`src/rtl/memory_dumper.sv`:
```
// Post-halt RAM readback: walks DUMP_WORDS words from START_ADDR and streams them on valid/ready.
// Optional DUMPER_CHECKSUM_EN appends one beat carrying the running sum of the dumped words.
module memory_dumper #(
    parameter int unsigned ADDR_WIDTH = 5,
    parameter int unsigned DATA_WIDTH = 16,
    parameter int unsigned START_ADDR = 0,
    parameter int unsigned DUMP_WORDS = 32
) (
    input  logic                  clock,
    input  logic                  reset_n,
    input  logic                  start_dump,
    output logic                  mem_req,
    output logic [ADDR_WIDTH-1:0] mem_addr,
    input  logic [DATA_WIDTH-1:0] mem_read_data,
    output logic                  out_valid,
    input  logic                  out_ready,
    output logic [ADDR_WIDTH-1:0] out_addr,
    output logic [DATA_WIDTH-1:0] out_data,
    output logic                  out_last,
    output logic                  dump_busy,
    output logic                  dump_complete
);

    localparam int unsigned CntWidth = (DUMP_WORDS > 1) ? $clog2(DUMP_WORDS) : 1;
    localparam logic [CntWidth-1:0]   LastCnt   = CntWidth'(DUMP_WORDS - 1);
    localparam logic [ADDR_WIDTH-1:0] StartAddr = ADDR_WIDTH'(START_ADDR);

`ifdef DUMPER_CHECKSUM_EN
    typedef enum logic [2:0] {StIdle, StAddr, StWait, StHold, StDone, StCsum} state_e;
`else
    typedef enum logic [2:0] {StIdle, StAddr, StWait, StHold, StDone} state_e;
`endif

    state_e                  state_q;
    logic [CntWidth-1:0]     cnt_q;
    logic [ADDR_WIDTH-1:0]   addr_q;
    logic                    mem_req_q;
    logic                    out_valid_q;
    logic [ADDR_WIDTH-1:0]   out_addr_q;
    logic [DATA_WIDTH-1:0]   out_data_q;
    logic                    out_last_q;
    logic                    busy_q;
    logic                    complete_q;
`ifdef DUMPER_CHECKSUM_EN
    logic [DATA_WIDTH-1:0]   sum_q;
`endif

    always_ff @(posedge clock or negedge reset_n) begin
        if (!reset_n) begin
            state_q     <= StIdle;
            cnt_q       <= '0;
            addr_q      <= '0;
            mem_req_q   <= 1'b0;
            out_valid_q <= 1'b0;
            out_addr_q  <= '0;
            out_data_q  <= '0;
            out_last_q  <= 1'b0;
            busy_q      <= 1'b0;
            complete_q  <= 1'b0;
`ifdef DUMPER_CHECKSUM_EN
            sum_q       <= '0;
`endif
        end else begin
            unique case (state_q)
                StIdle, StDone: begin
                    if (start_dump) begin
                        state_q    <= StAddr;
                        cnt_q      <= '0;
                        addr_q     <= StartAddr;
                        mem_req_q  <= 1'b1;
                        busy_q     <= 1'b1;
                        complete_q <= 1'b0;
`ifdef DUMPER_CHECKSUM_EN
                        sum_q      <= '0;
`endif
                    end
                end
                StAddr: begin
                    state_q <= StWait;
                end
                // Registered RAM: data for addr_q is on mem_read_data this cycle.
                StWait: begin
                    out_data_q  <= mem_read_data;
                    out_addr_q  <= addr_q;
                    out_valid_q <= 1'b1;
`ifdef DUMPER_CHECKSUM_EN
                    out_last_q  <= 1'b0;
                    sum_q       <= sum_q + mem_read_data;
`else
                    out_last_q  <= (cnt_q == LastCnt);
`endif
                    state_q     <= StHold;
                end
                StHold: begin
                    if (out_ready) begin
                        if (cnt_q == LastCnt) begin
`ifdef DUMPER_CHECKSUM_EN
                            // Checksum beat follows back-to-back; valid stays high.
                            state_q    <= StCsum;
                            mem_req_q  <= 1'b0;
                            out_data_q <= sum_q;
                            out_addr_q <= addr_q + 1'b1;
                            out_last_q <= 1'b1;
`else
                            state_q     <= StDone;
                            out_valid_q <= 1'b0;
                            out_last_q  <= 1'b0;
                            mem_req_q   <= 1'b0;
                            busy_q      <= 1'b0;
                            complete_q  <= 1'b1;
`endif
                        end else begin
                            state_q     <= StAddr;
                            out_valid_q <= 1'b0;
                            cnt_q       <= cnt_q + 1'b1;
                            addr_q      <= addr_q + 1'b1;
                        end
                    end
                end
`ifdef DUMPER_CHECKSUM_EN
                StCsum: begin
                    if (out_ready) begin
                        state_q     <= StDone;
                        out_valid_q <= 1'b0;
                        out_last_q  <= 1'b0;
                        busy_q      <= 1'b0;
                        complete_q  <= 1'b1;
                    end
                end
`endif
                default: begin
                    state_q <= StIdle;
                end
            endcase
        end
    end

    assign mem_req       = mem_req_q;
    assign mem_addr      = addr_q;
    assign out_valid     = out_valid_q;
    assign out_addr      = out_addr_q;
    assign out_data      = out_data_q;
    assign out_last      = out_last_q;
    assign dump_busy     = busy_q;
    assign dump_complete = complete_q;

endmodule
```
`config.mk`:
```
export PLATFORM = asap7
export DESIGN_NAME = memory_dumper
export DESIGN_NICKNAME = d
export VERILOG_FILES = /design/src/rtl/memory_dumper.sv
export SDC_FILE = /design/constraint.sdc
export NUM_CORES = 1
export LEC_CHECK = 0
export BUFFER_PORTS_ARGS = -buffer_cell BUFx2_ASAP7_75t_R
export CORE_AREA = 1 1 9.6 7.2
export CORNER = BC
export CTS_CLUSTER_DIAMETER = 8
export DETAILED_ROUTE_END_ITERATION = 10
export DIE_AREA = 0 0 10.6 8.2
export PLACE_DENSITY = 0.81
export SLEW_MARGIN = 40
export SYNTH_ARGS = -nofsm -noshare
export SYNTH_HDL_FRONTEND = slang
export SYNTH_SLANG_ARGS = --single-unit
```
`constraint.sdc`:
```
# times in ps, capacitances in fF
create_clock -name clock -period 325 [get_ports clock]
set_input_delay 16.25 -clock clock [delete_from_list [all_inputs] [get_ports clock]]
set_output_delay 16.25 -clock clock [all_outputs]
set_load 1 [all_outputs]
```
Yosys cells after proc, flatten, opt, wreduce, memory -nomap -nowiden --
Cells that the tools add are included. W data, S select, Z words.
Storage, ports and cells: register bits 38, input bits 20, output and inout bits 31, logic and storage cells 51
Operators by class: $add $sub $neg 2, equality and inequality tests 9, muxes and demuxes 22, reductions and logical operators 9
Operators with widths (number):
- $mux W5 | 5
- $pmux W5 S2 | 2
- $pmux W3 S4 | 1
- $add A5 B1 Y5 const B | 2
- $mux W3 | 3
- $ne A2 B2 Y1 const B | 4
- $pmux W1 S2 | 4
- $reduce_and A4 Y1 | 2
- $mux W1 | 7
- $eq A3 B2 Y1 const B | 2
- $eq A5 B5 Y1 const B | 1
- $reduce_and A2 Y1 | 2
- $reduce_bool A2 Y1 | 2
- $eq A3 B1 Y1 const B | 1
- $eq A3 B3 Y1 const B | 1
- $logic_not A3 Y1 | 1
- $reduce_and A3 Y1 | 1
- $reduce_or A2 Y1 | 1

Depth between registers and ports, before layout --
Gate-level depths: netlist of the first run.
depth in word-level cells 4, gate-level depth with buffers 6, gate-level depth less buffers 4

Least setup slack after synthesis of the first run --
Ideal clock, no wire load.
kind reg2reg, from register state_q[1], to register out_data_q[10] (netlist: out_data[10]), library setup time 14.8 ps, arrival time 165.2 ps, required time 310.2 ps, slack 145.1 ps, stages on the path, launching flop included 7, buffers on the path 2, period minus slack after synthesis 179.9 ps, path through DFFASRHQNx1 -> INVx1 -> AND3x1 -> BUFx2 -> BUFx2 -> AND2x2 -> AO21x1
On the way: longest elaborated chain between the ends 1
RTL lines:
- from (decl) | RTL line 34 | state_e state_q;
- from (signal assigned) | RTL line 50 | state_q <= StIdle;
- from (signal assigned) | RTL line 67 | state_q <= StAddr;
- from (signal assigned) | RTL line 79 | state_q <= StWait;
- $eq A3 B2 Y1 | RTL line 64 | unique case (state_q)
- to (signal assigned) | RTL line 83 | out_data_q <= mem_read_data;
- to (decl) | RTL line 40 | logic [DATA_WIDTH-1:0] out_data_q;
No other way between the ends. A chain may end at the register's enable or synchronous reset.

Final worst setup path of the first run --
from register state_q[1], to register out_data_q[7] (netlist: out_data[7])
Same word-level chain as after synthesis.

==> results by group, run 1 <==
Run status
  – Result of the run: completed

Timing
  – Min Hold Slack: 5.238 ps
  – Final Hold Violating Endpoints: 0
  – RSZ-0062 raised after global routing: false
  – Final worst slack: 102.0 ps
  – Slew margin rel.: 54.30%
  – TNS Setup: 0 ps
  – Endpoints failing setup: 0
  – Fmax: 4485 MHz
  – Final slew viol count: 0
  – Tcrit/Tclk final: 68.61%
  – Setup Skew: 3.394 ps
  – Period minus WS final: 223.0 ps
  – Slew @ Worst Pin: 146.2 ps

Run
  – Max Cap Viol: 0

Pwr
  – P_leak: 15.86 nW
  – Max VDD drop: 8269 µV
  – Total Power: 0.8855 mW
  – PD cells: 25,290 mW/mm²

Floorplanning
  – Die Ht: 8.200 µm
  – Initial Util: 53.83%
  – Die ar.: 86.92 µm²
  – Core ar.: 50.68 µm²
  – I/O Pins: 51
  – FP Rows: 22
  – Die W: 10.60 µm

Synth
  – Share of the synthesized area in the top cell type: 52.81%
  – Cell taking the most area after synthesis: DFFASRHQNx1
  – Yosys warning count: 1
  – Ys async rst share: 100.0%
  – Syn_area_per_cell: 0.1428 µm²
  – Most used DFF post-synth: DFFASRHQNx1
  – Synth area leaders: DFFASRHQNx1 53%, AO21x1 7.4%, AND2x2 6.7%, INVx1 6.3%, AND3x1 2.9%
  – Synth cell types: 27
  – Mapped cell area: 27.28 µm²
  – Sequential-to-total area share from yosys stat: 52.81%
  – Synth Register Bits: 38
  – Mapped Cells: 191

Final layout
  – Diodes inserted: 0
  – Ratio of cells with drive above 1 in the final layout: 38.78%
  – Design area: 35.02 µm²
  – Fin nets: 314
  – Layout Utilization: 69.10%
  – Non-Filler Instances: 338
  – Fill cells: 267
  – Area growth syn-to-layout: 28.38%

Detailed routing
  – Routed wl M3: 232 µm
  – Final wirelength: 526 µm
  – 1st-iter DRT viols: 45
  – Pre-antenna DRT Iters: 2
  – Drt via density: 6.142
  – Wire length on M4: 75 µm
  – Total number of vias: 2,076
  – Routed M2 length: 193 µm
  – Wire length per cell: 1.556 µm
  – Detail Route Antenna Nets: 0
  – Drt drc: 0

Placed design
  – Setup WS pre-CTS: 109.4 ps
  – IO Port Bufs: 50
  – Dpl cell area: 33.10 µm²
  – HPWL after DPL: 377.1 µm
  – Placer Congestion: 0.5089
  – Placed Cells: 313

Global route
  – Vias in the first global route: 1,899
  – Largest net degree at the start of global routing: 39
  – GR Overflow Total: 0
  – All-layer global routing usage: 7.733%
  – First-pass GRT wire length: 868 µm

Critical path
  – Startpoint types: flop
  – CP Capture Type: flop
  – Crit Path Category: flop to flop
  – Critical path arrival: 249 ps
  – CP Data Required Time: 351 ps
  – CP max FO: 28

Clock network
  – TritonCTS Buffers: 5
  – # Post-CTS Setup Buffers: 0
  – Clock Tree Buf Depth: 2
  – CTS tree: done
  – Root Buffer: BUFx2
  – Clk sink count: 38
  – CTS clk-pin slew, worst paths: 24 ps
  – H-tree Lvls: 2
  – Worst-Skew Late Latency: 38 ps

Hold path
  – Min-delay worst type: input pin to flop
==> layout by cell type, fill, tap and decap left out <==
cell	count
BUFx2	73
INVx1	39
DFFASRHQNx1	38
TIEHIx1	38
AO21x1	23
AND2x2	21
AND3x1	9
NAND2x1	8
OA21x2	7
NOR2x1	6
AO221x1	5
OR3x1	4
AND4x2	4
OAI21x1	3
NOR3x1	2
OA211x2	2
OR4x2	1
OR4x1	1
OR2x2	1
AND4x1	1
AO221x2	1
AO32x1	1
AOI21x1	1
AO211x2	1
OR5x1	1
OA31x2	1
INVx3	1
BUFx8	1
==> registers in the layout, summed over array words and instances, names as in the netlist <==
signal / cells
dump_busy: 1
state_q: 3
cnt_q: 5
out_last: 1
dump_complete: 1
mem_addr: 5
out_data: 16
out_addr: 5
out_valid: 1
==> worst max-delay path, cell delays in order, from the launching register on <==
cell         delay (ps)
DFFASRHQNx1          61
INVx1                23
AND3x1               77
AND2x2               30
AO21x1               13
==> cell type report <==
type                    instances  area [µm²]  area share, %
flip-flops and latches         38       14.41          41.13
multi-input cells             104       10.40          29.68
repair buffers                 68       4.957          14.15
inverters                      39       1.706          4.871
tie cells                      38       1.662          4.746
well taps                      44       1.283          3.664
clock buffers                   6      0.5395          1.540
clock inverters                 1     0.07290         0.2082
==> cell usage after synthesis (all sizes together) (3+ instances only) <==
master	instances
INV	39
DFFASRHQN	38
AO21	23
AND2	21
AND3	9
BUF	9
NAND2	8
OA21	7
AO221	6
NOR2	6
AND4	5
OR3	4
OAI21	3
==> routing by layer <==
layer | GRT usage, % | part of all wire (%) | vias up
M7 | 0 | 0 | -
M6 | 0 | 0 | 0
M5 | 2.607 | 4.6 | 0
M4 | 3.692 | 14 | 32
M3 | 13.93 | 44 | 154
M2 | 18.17 | 37 | 1105
M1 | - | - | 785
==> power breakdown <==
part | internal (mW) | switching, mW
logic | 0.226 | 0.204
registers | 0.295 | 0.0667
clock network | 0.0363 | 0.0571
total | 0.558 | 0.327
==> cell families (layout without fill, tap and decap cells) <==
group	after synthesis	in the layout	synth area share (%)
compound gates	45	45	17.90
buf+inv	48	114	8.926
flops	38	38	52.81
other cells	1	38	0.1603
simple gates	59	59	20.20
==> timing repair <==
item                      CTS  global route
gates resized for setup     0             0
hold endpoints to repair   43             0
hold buffers               18             0
==> worst paths after layout <==
path,startpoint,endpoint,slack (ps),cells past startpoint
max,state_q[1]$_DFFE_PN0P_,out_data[7]$_DFFE_PN0P_,102,4
min,out_ready,dump_busy$_DFFE_PN0P_,5,3
max reg2reg,state_q[1]$_DFFE_PN0P_,out_data[7]$_DFFE_PN0P_,102,4
min reg2reg,dump_busy$_DFFE_PN0P_,dump_busy$_DFFE_PN0P_,40,1
max in group asynchronous,reset_n,out_data[2]$_DFFE_PN0P_,292,2
min in group asynchronous,reset_n,out_addr[1]$_DFFE_PN0P_,7,2
Power figures use the tool's default switching activity.
==> run 2, diff against run 1 <==
CORE_AREA = 1 1 9.6 7.3   (was 1 1 9.6 7.2)
DIE_AREA = 0 0 10.6 8.3   (was 0 0 10.6 8.2)
PLACE_DENSITY = 0.8   (was 0.81)
clock period = 215 ps   (was 325 ps; I/O delays follow)
==> run 2 against run 1 <==
The flow now finishes with violations (hold timing). Flip-flop and latch count is the same. Non-clock buffer count grew 4. Total power grew 51%. Largest cell class unchanged.
==> results by group, run 2 (synthesis gave the netlist of run 1 again) <==
Clock network
  – CTS tree: done
  – H-tree Lvls: 2 (unchanged)
  – TritonCTS Buffers: 5 (unchanged)
  – Clk sink count: 38 (unchanged)
  – Root Buffer: BUFx2
  – Clock Tree Buf Depth: 2 (unchanged)
  – Post-CTS sizing: 0 (unchanged)
  – Worst-Skew Late Latency: 39 ps (about the same)
  – CTS clk-pin slew, worst paths: 25 ps (about the same)

Pwr
  – Sw Ratio: 37.23% (+0.25 points)
  – P_leak: 16.05 nW (+1.2%)
  – Seq pwr share: 40.7% (-0.2 points)
  – Total Power: 1.335 mW (+51%)
  – Clock network fraction of total power: 9.9% (-0.7 points)
  – NetSw: 0.4971 mW (+52%)
  – Int Pwr: 0.8382 mW (+50%)
  – Max VDD drop: 12,520 µV (+51%)
  – PD cells: 37,750 mW/mm² (+49%)
  – Combinational power share: 49.4% (+0.8 points)

Floorplanning
  – Core ar.: 52.98 µm² (+4.5%)
  – Initial Util: 51.49% (-2.3 points)
  – Die Ht: 8.300 µm (+1.2%)
  – Die W: 10.60 µm (unchanged)
  – Die ar.: 87.98 µm² (+1.2%)
  – I/O Pins: 51 (unchanged)
  – FP Rows: 23 (+4.5%)

Critical path
  – Critical R2R Launch: state_q[0]$_DFFE_PN0P_
  – Critical path arrival: 216 ps (-34 ps)
  – Crit Path Category: flop to flop
  – CP Capture Type: flop
  – Worst Setup SP: state_q[0]$_DFFE_PN0P_
  – CP max FO: 8 (-71%)
  – Startpoint types: flop
  – R2R cell count: 4 (unchanged)
  – CP Data Required Time: 241 ps (-110 ps)

Final layout
  – Ratio of cells with drive above 1 in the final layout: 39.80% (+1.0 points)
  – Most frequent cells in the layout: 77 x BUFx2, 39 x INVx1, 38 x DFFASRHQNx1, 38 x TIEHIx1, 23 x AO21x1
  – Area growth syn-to-layout: 29.66%
  – Diodes inserted: 0 (unchanged)
  – Max reg flops: 16 (unchanged)
  – Most common cell after layout, fill and taps aside: BUFx2
  – Fin nets: 318 (+1.3%)

Timing
  – Final Hold Violating Endpoints: 3 (+3)
  – Endpoints failing setup: 0 (unchanged)
  – Min Hold Slack: -1.238 ps (-6.476 ps)
  – Period minus WS final: 189.4 ps (-33.55 ps)
  – TNS Setup: 0 ps (unchanged)
  – Slew margin rel.: 59.75% (+5.4 points)
  – Final worst slack: 25.56 ps (-76.45 ps)
  – Setup Skew: 3.460 ps (+0.06542 ps)
  – Tcrit/Tclk final: 88.11% (+20 points)
  – Fmax: 5279 MHz (+18%)
  – RSZ-0062 raised after global routing: false
  – Final slew viol count: 0 (unchanged)
  – Slew @ Worst Pin: 128.8 ps (-17.43 ps)

Detailed routing
  – Pre-antenna DRT Iters: 3 (+1)
  – Wire length per cell: 1.507 µm (-3.1%)
  – Drt drc: 0 (unchanged)
  – Detail Route Antenna Nets: 0 (unchanged)
  – Total number of vias: 2,063 (-0.63%)
  – 1st-iter DRT viols: 67 (+49%)
  – Final wirelength: 520 µm (-1.1%)
  – Drt via density: 5.980 (-2.6%)

Global route
  – M2 Resource Use GR: 17.73% (-0.44 points)
  – Largest net degree at the start of global routing: 39 (unchanged)
  – Vias in the first global route: 1,909 (+0.53%)
  – M4 Use GR: 3.154% (-0.54 points)
  – All-layer global routing usage: 7.551% (-0.18 points)
  – GR Overflow Total: 0 (unchanged)
  – Gr busiest metal: M2
  – First-pass GRT wire length: 847 µm (-2.4%)
  – Routing usage on M3: 13.95% (+0.020 points)

Run status
  – Result of the run: complete, but fails checks
  – Failing checks: hold timing

Placed design
  – Placer Congestion: 0.4971 (-2.3%)
  – HPWL after DPL: 378.3 µm (+0.32%)
  – Setup WS pre-CTS: 30.12 ps (-79.26 ps)
  – IO Port Bufs: 50 (unchanged)

Run
  – Max Cap Viol: 0 (unchanged)

Hold path
  – Min-delay worst type: input pin to async pin
[run 2: cell count changes in the layout (fill, tap and decap cells not counted)]
cell | before | now
BUFx3 | 0 | 2
BUFx8 | 1 | 0
BUFx2 | 73 | 77
[run 2: final cells by class]
| class | instances | area, µm² |
|---|---|---|
| Clock buffer | 7 | 0.5103 |
| Sequential cell | 38 | 14.41 |
| Tap cell | 46 | 1.341 |
| Tie cell | 38 | 1.662 |
| Multi-Input combinational cell | 104 | 10.40 |
| Fill cell | 304 | 17.61 |
| Timing Repair Buffer | 72 | 5.278 |
| Inverter | 39 | 1.706 |
| Clock inverter | 1 | 0.07290 |
[run 2: power by group through the flow]
| stage | Clock (mW) | Sequential [mW] | Combinational [mW] |
|---|---|---|---|
| 2_1_floorplan | 0 | 0.524 | 0.518 |
| 3_3_place_gp | 0 | 0.549 | 0.647 |
| 3_5_place_dp | 0 | 0.553 | 0.654 |
| 4_1_cts | 0.135 | 0.543 | 0.664 |
| 5_1_grt | 0.141 | 0.550 | 0.694 |
| 6_report | 0.132 | 0.543 | 0.660 |
[run 2: layer usage]
metal	share of wire (%)	vias up	routed length, µm
M4	11	34	56
M5	4.8	0	25
M3	45	128	236
M7	0	-	0
M1	-	794	-
M2	39	1107	201
M6	0	0	0
[run 2: worst paths after layout]
kind | slack [ps] | end
worst max-delay path | 26 | mem_addr[3]$_DFFE_PN0P_
worst max register to register | 26 | mem_addr[3]$_DFFE_PN0P_
worst min-delay path | -1 | out_addr[2]$_DFFE_PN0P_
min in group clock | 5 | out_data[12]$_DFFE_PN0P_
worst min register to register | 40 | dump_busy$_DFFE_PN0P_
max in group asynchronous | 184 | dump_complete$_DFFE_PN0P_
[run 2: per-stage QoR]
step	instances	util [%]	hold slack, ps	instance area [µm²]
2_1_floorplan	228	-	-6.154	28.90
3_3_place_gp	317	62.91	33.79	33.33
3_5_place_dp	317	62.91	33.75	33.33
4_1_cts	345	66.76	3.759	35.37
5_1_grt	345	66.76	3.509	35.37
6_report	345	66.76	-1.238	35.37
[run 2: critical path, stage by stage, from the launching register on]
cell and delay [ps]:
DFFASRHQNx1 58, INVx1 26, AND4x1 43, AND4x2 31, AO211x2 18
[run 2: timing repair]
action | 4_1_cts | 5_1_grt
hold endpoints to repair | 59 | 0
setup buffers | 0 | 0
hold buffers | 20 | 0
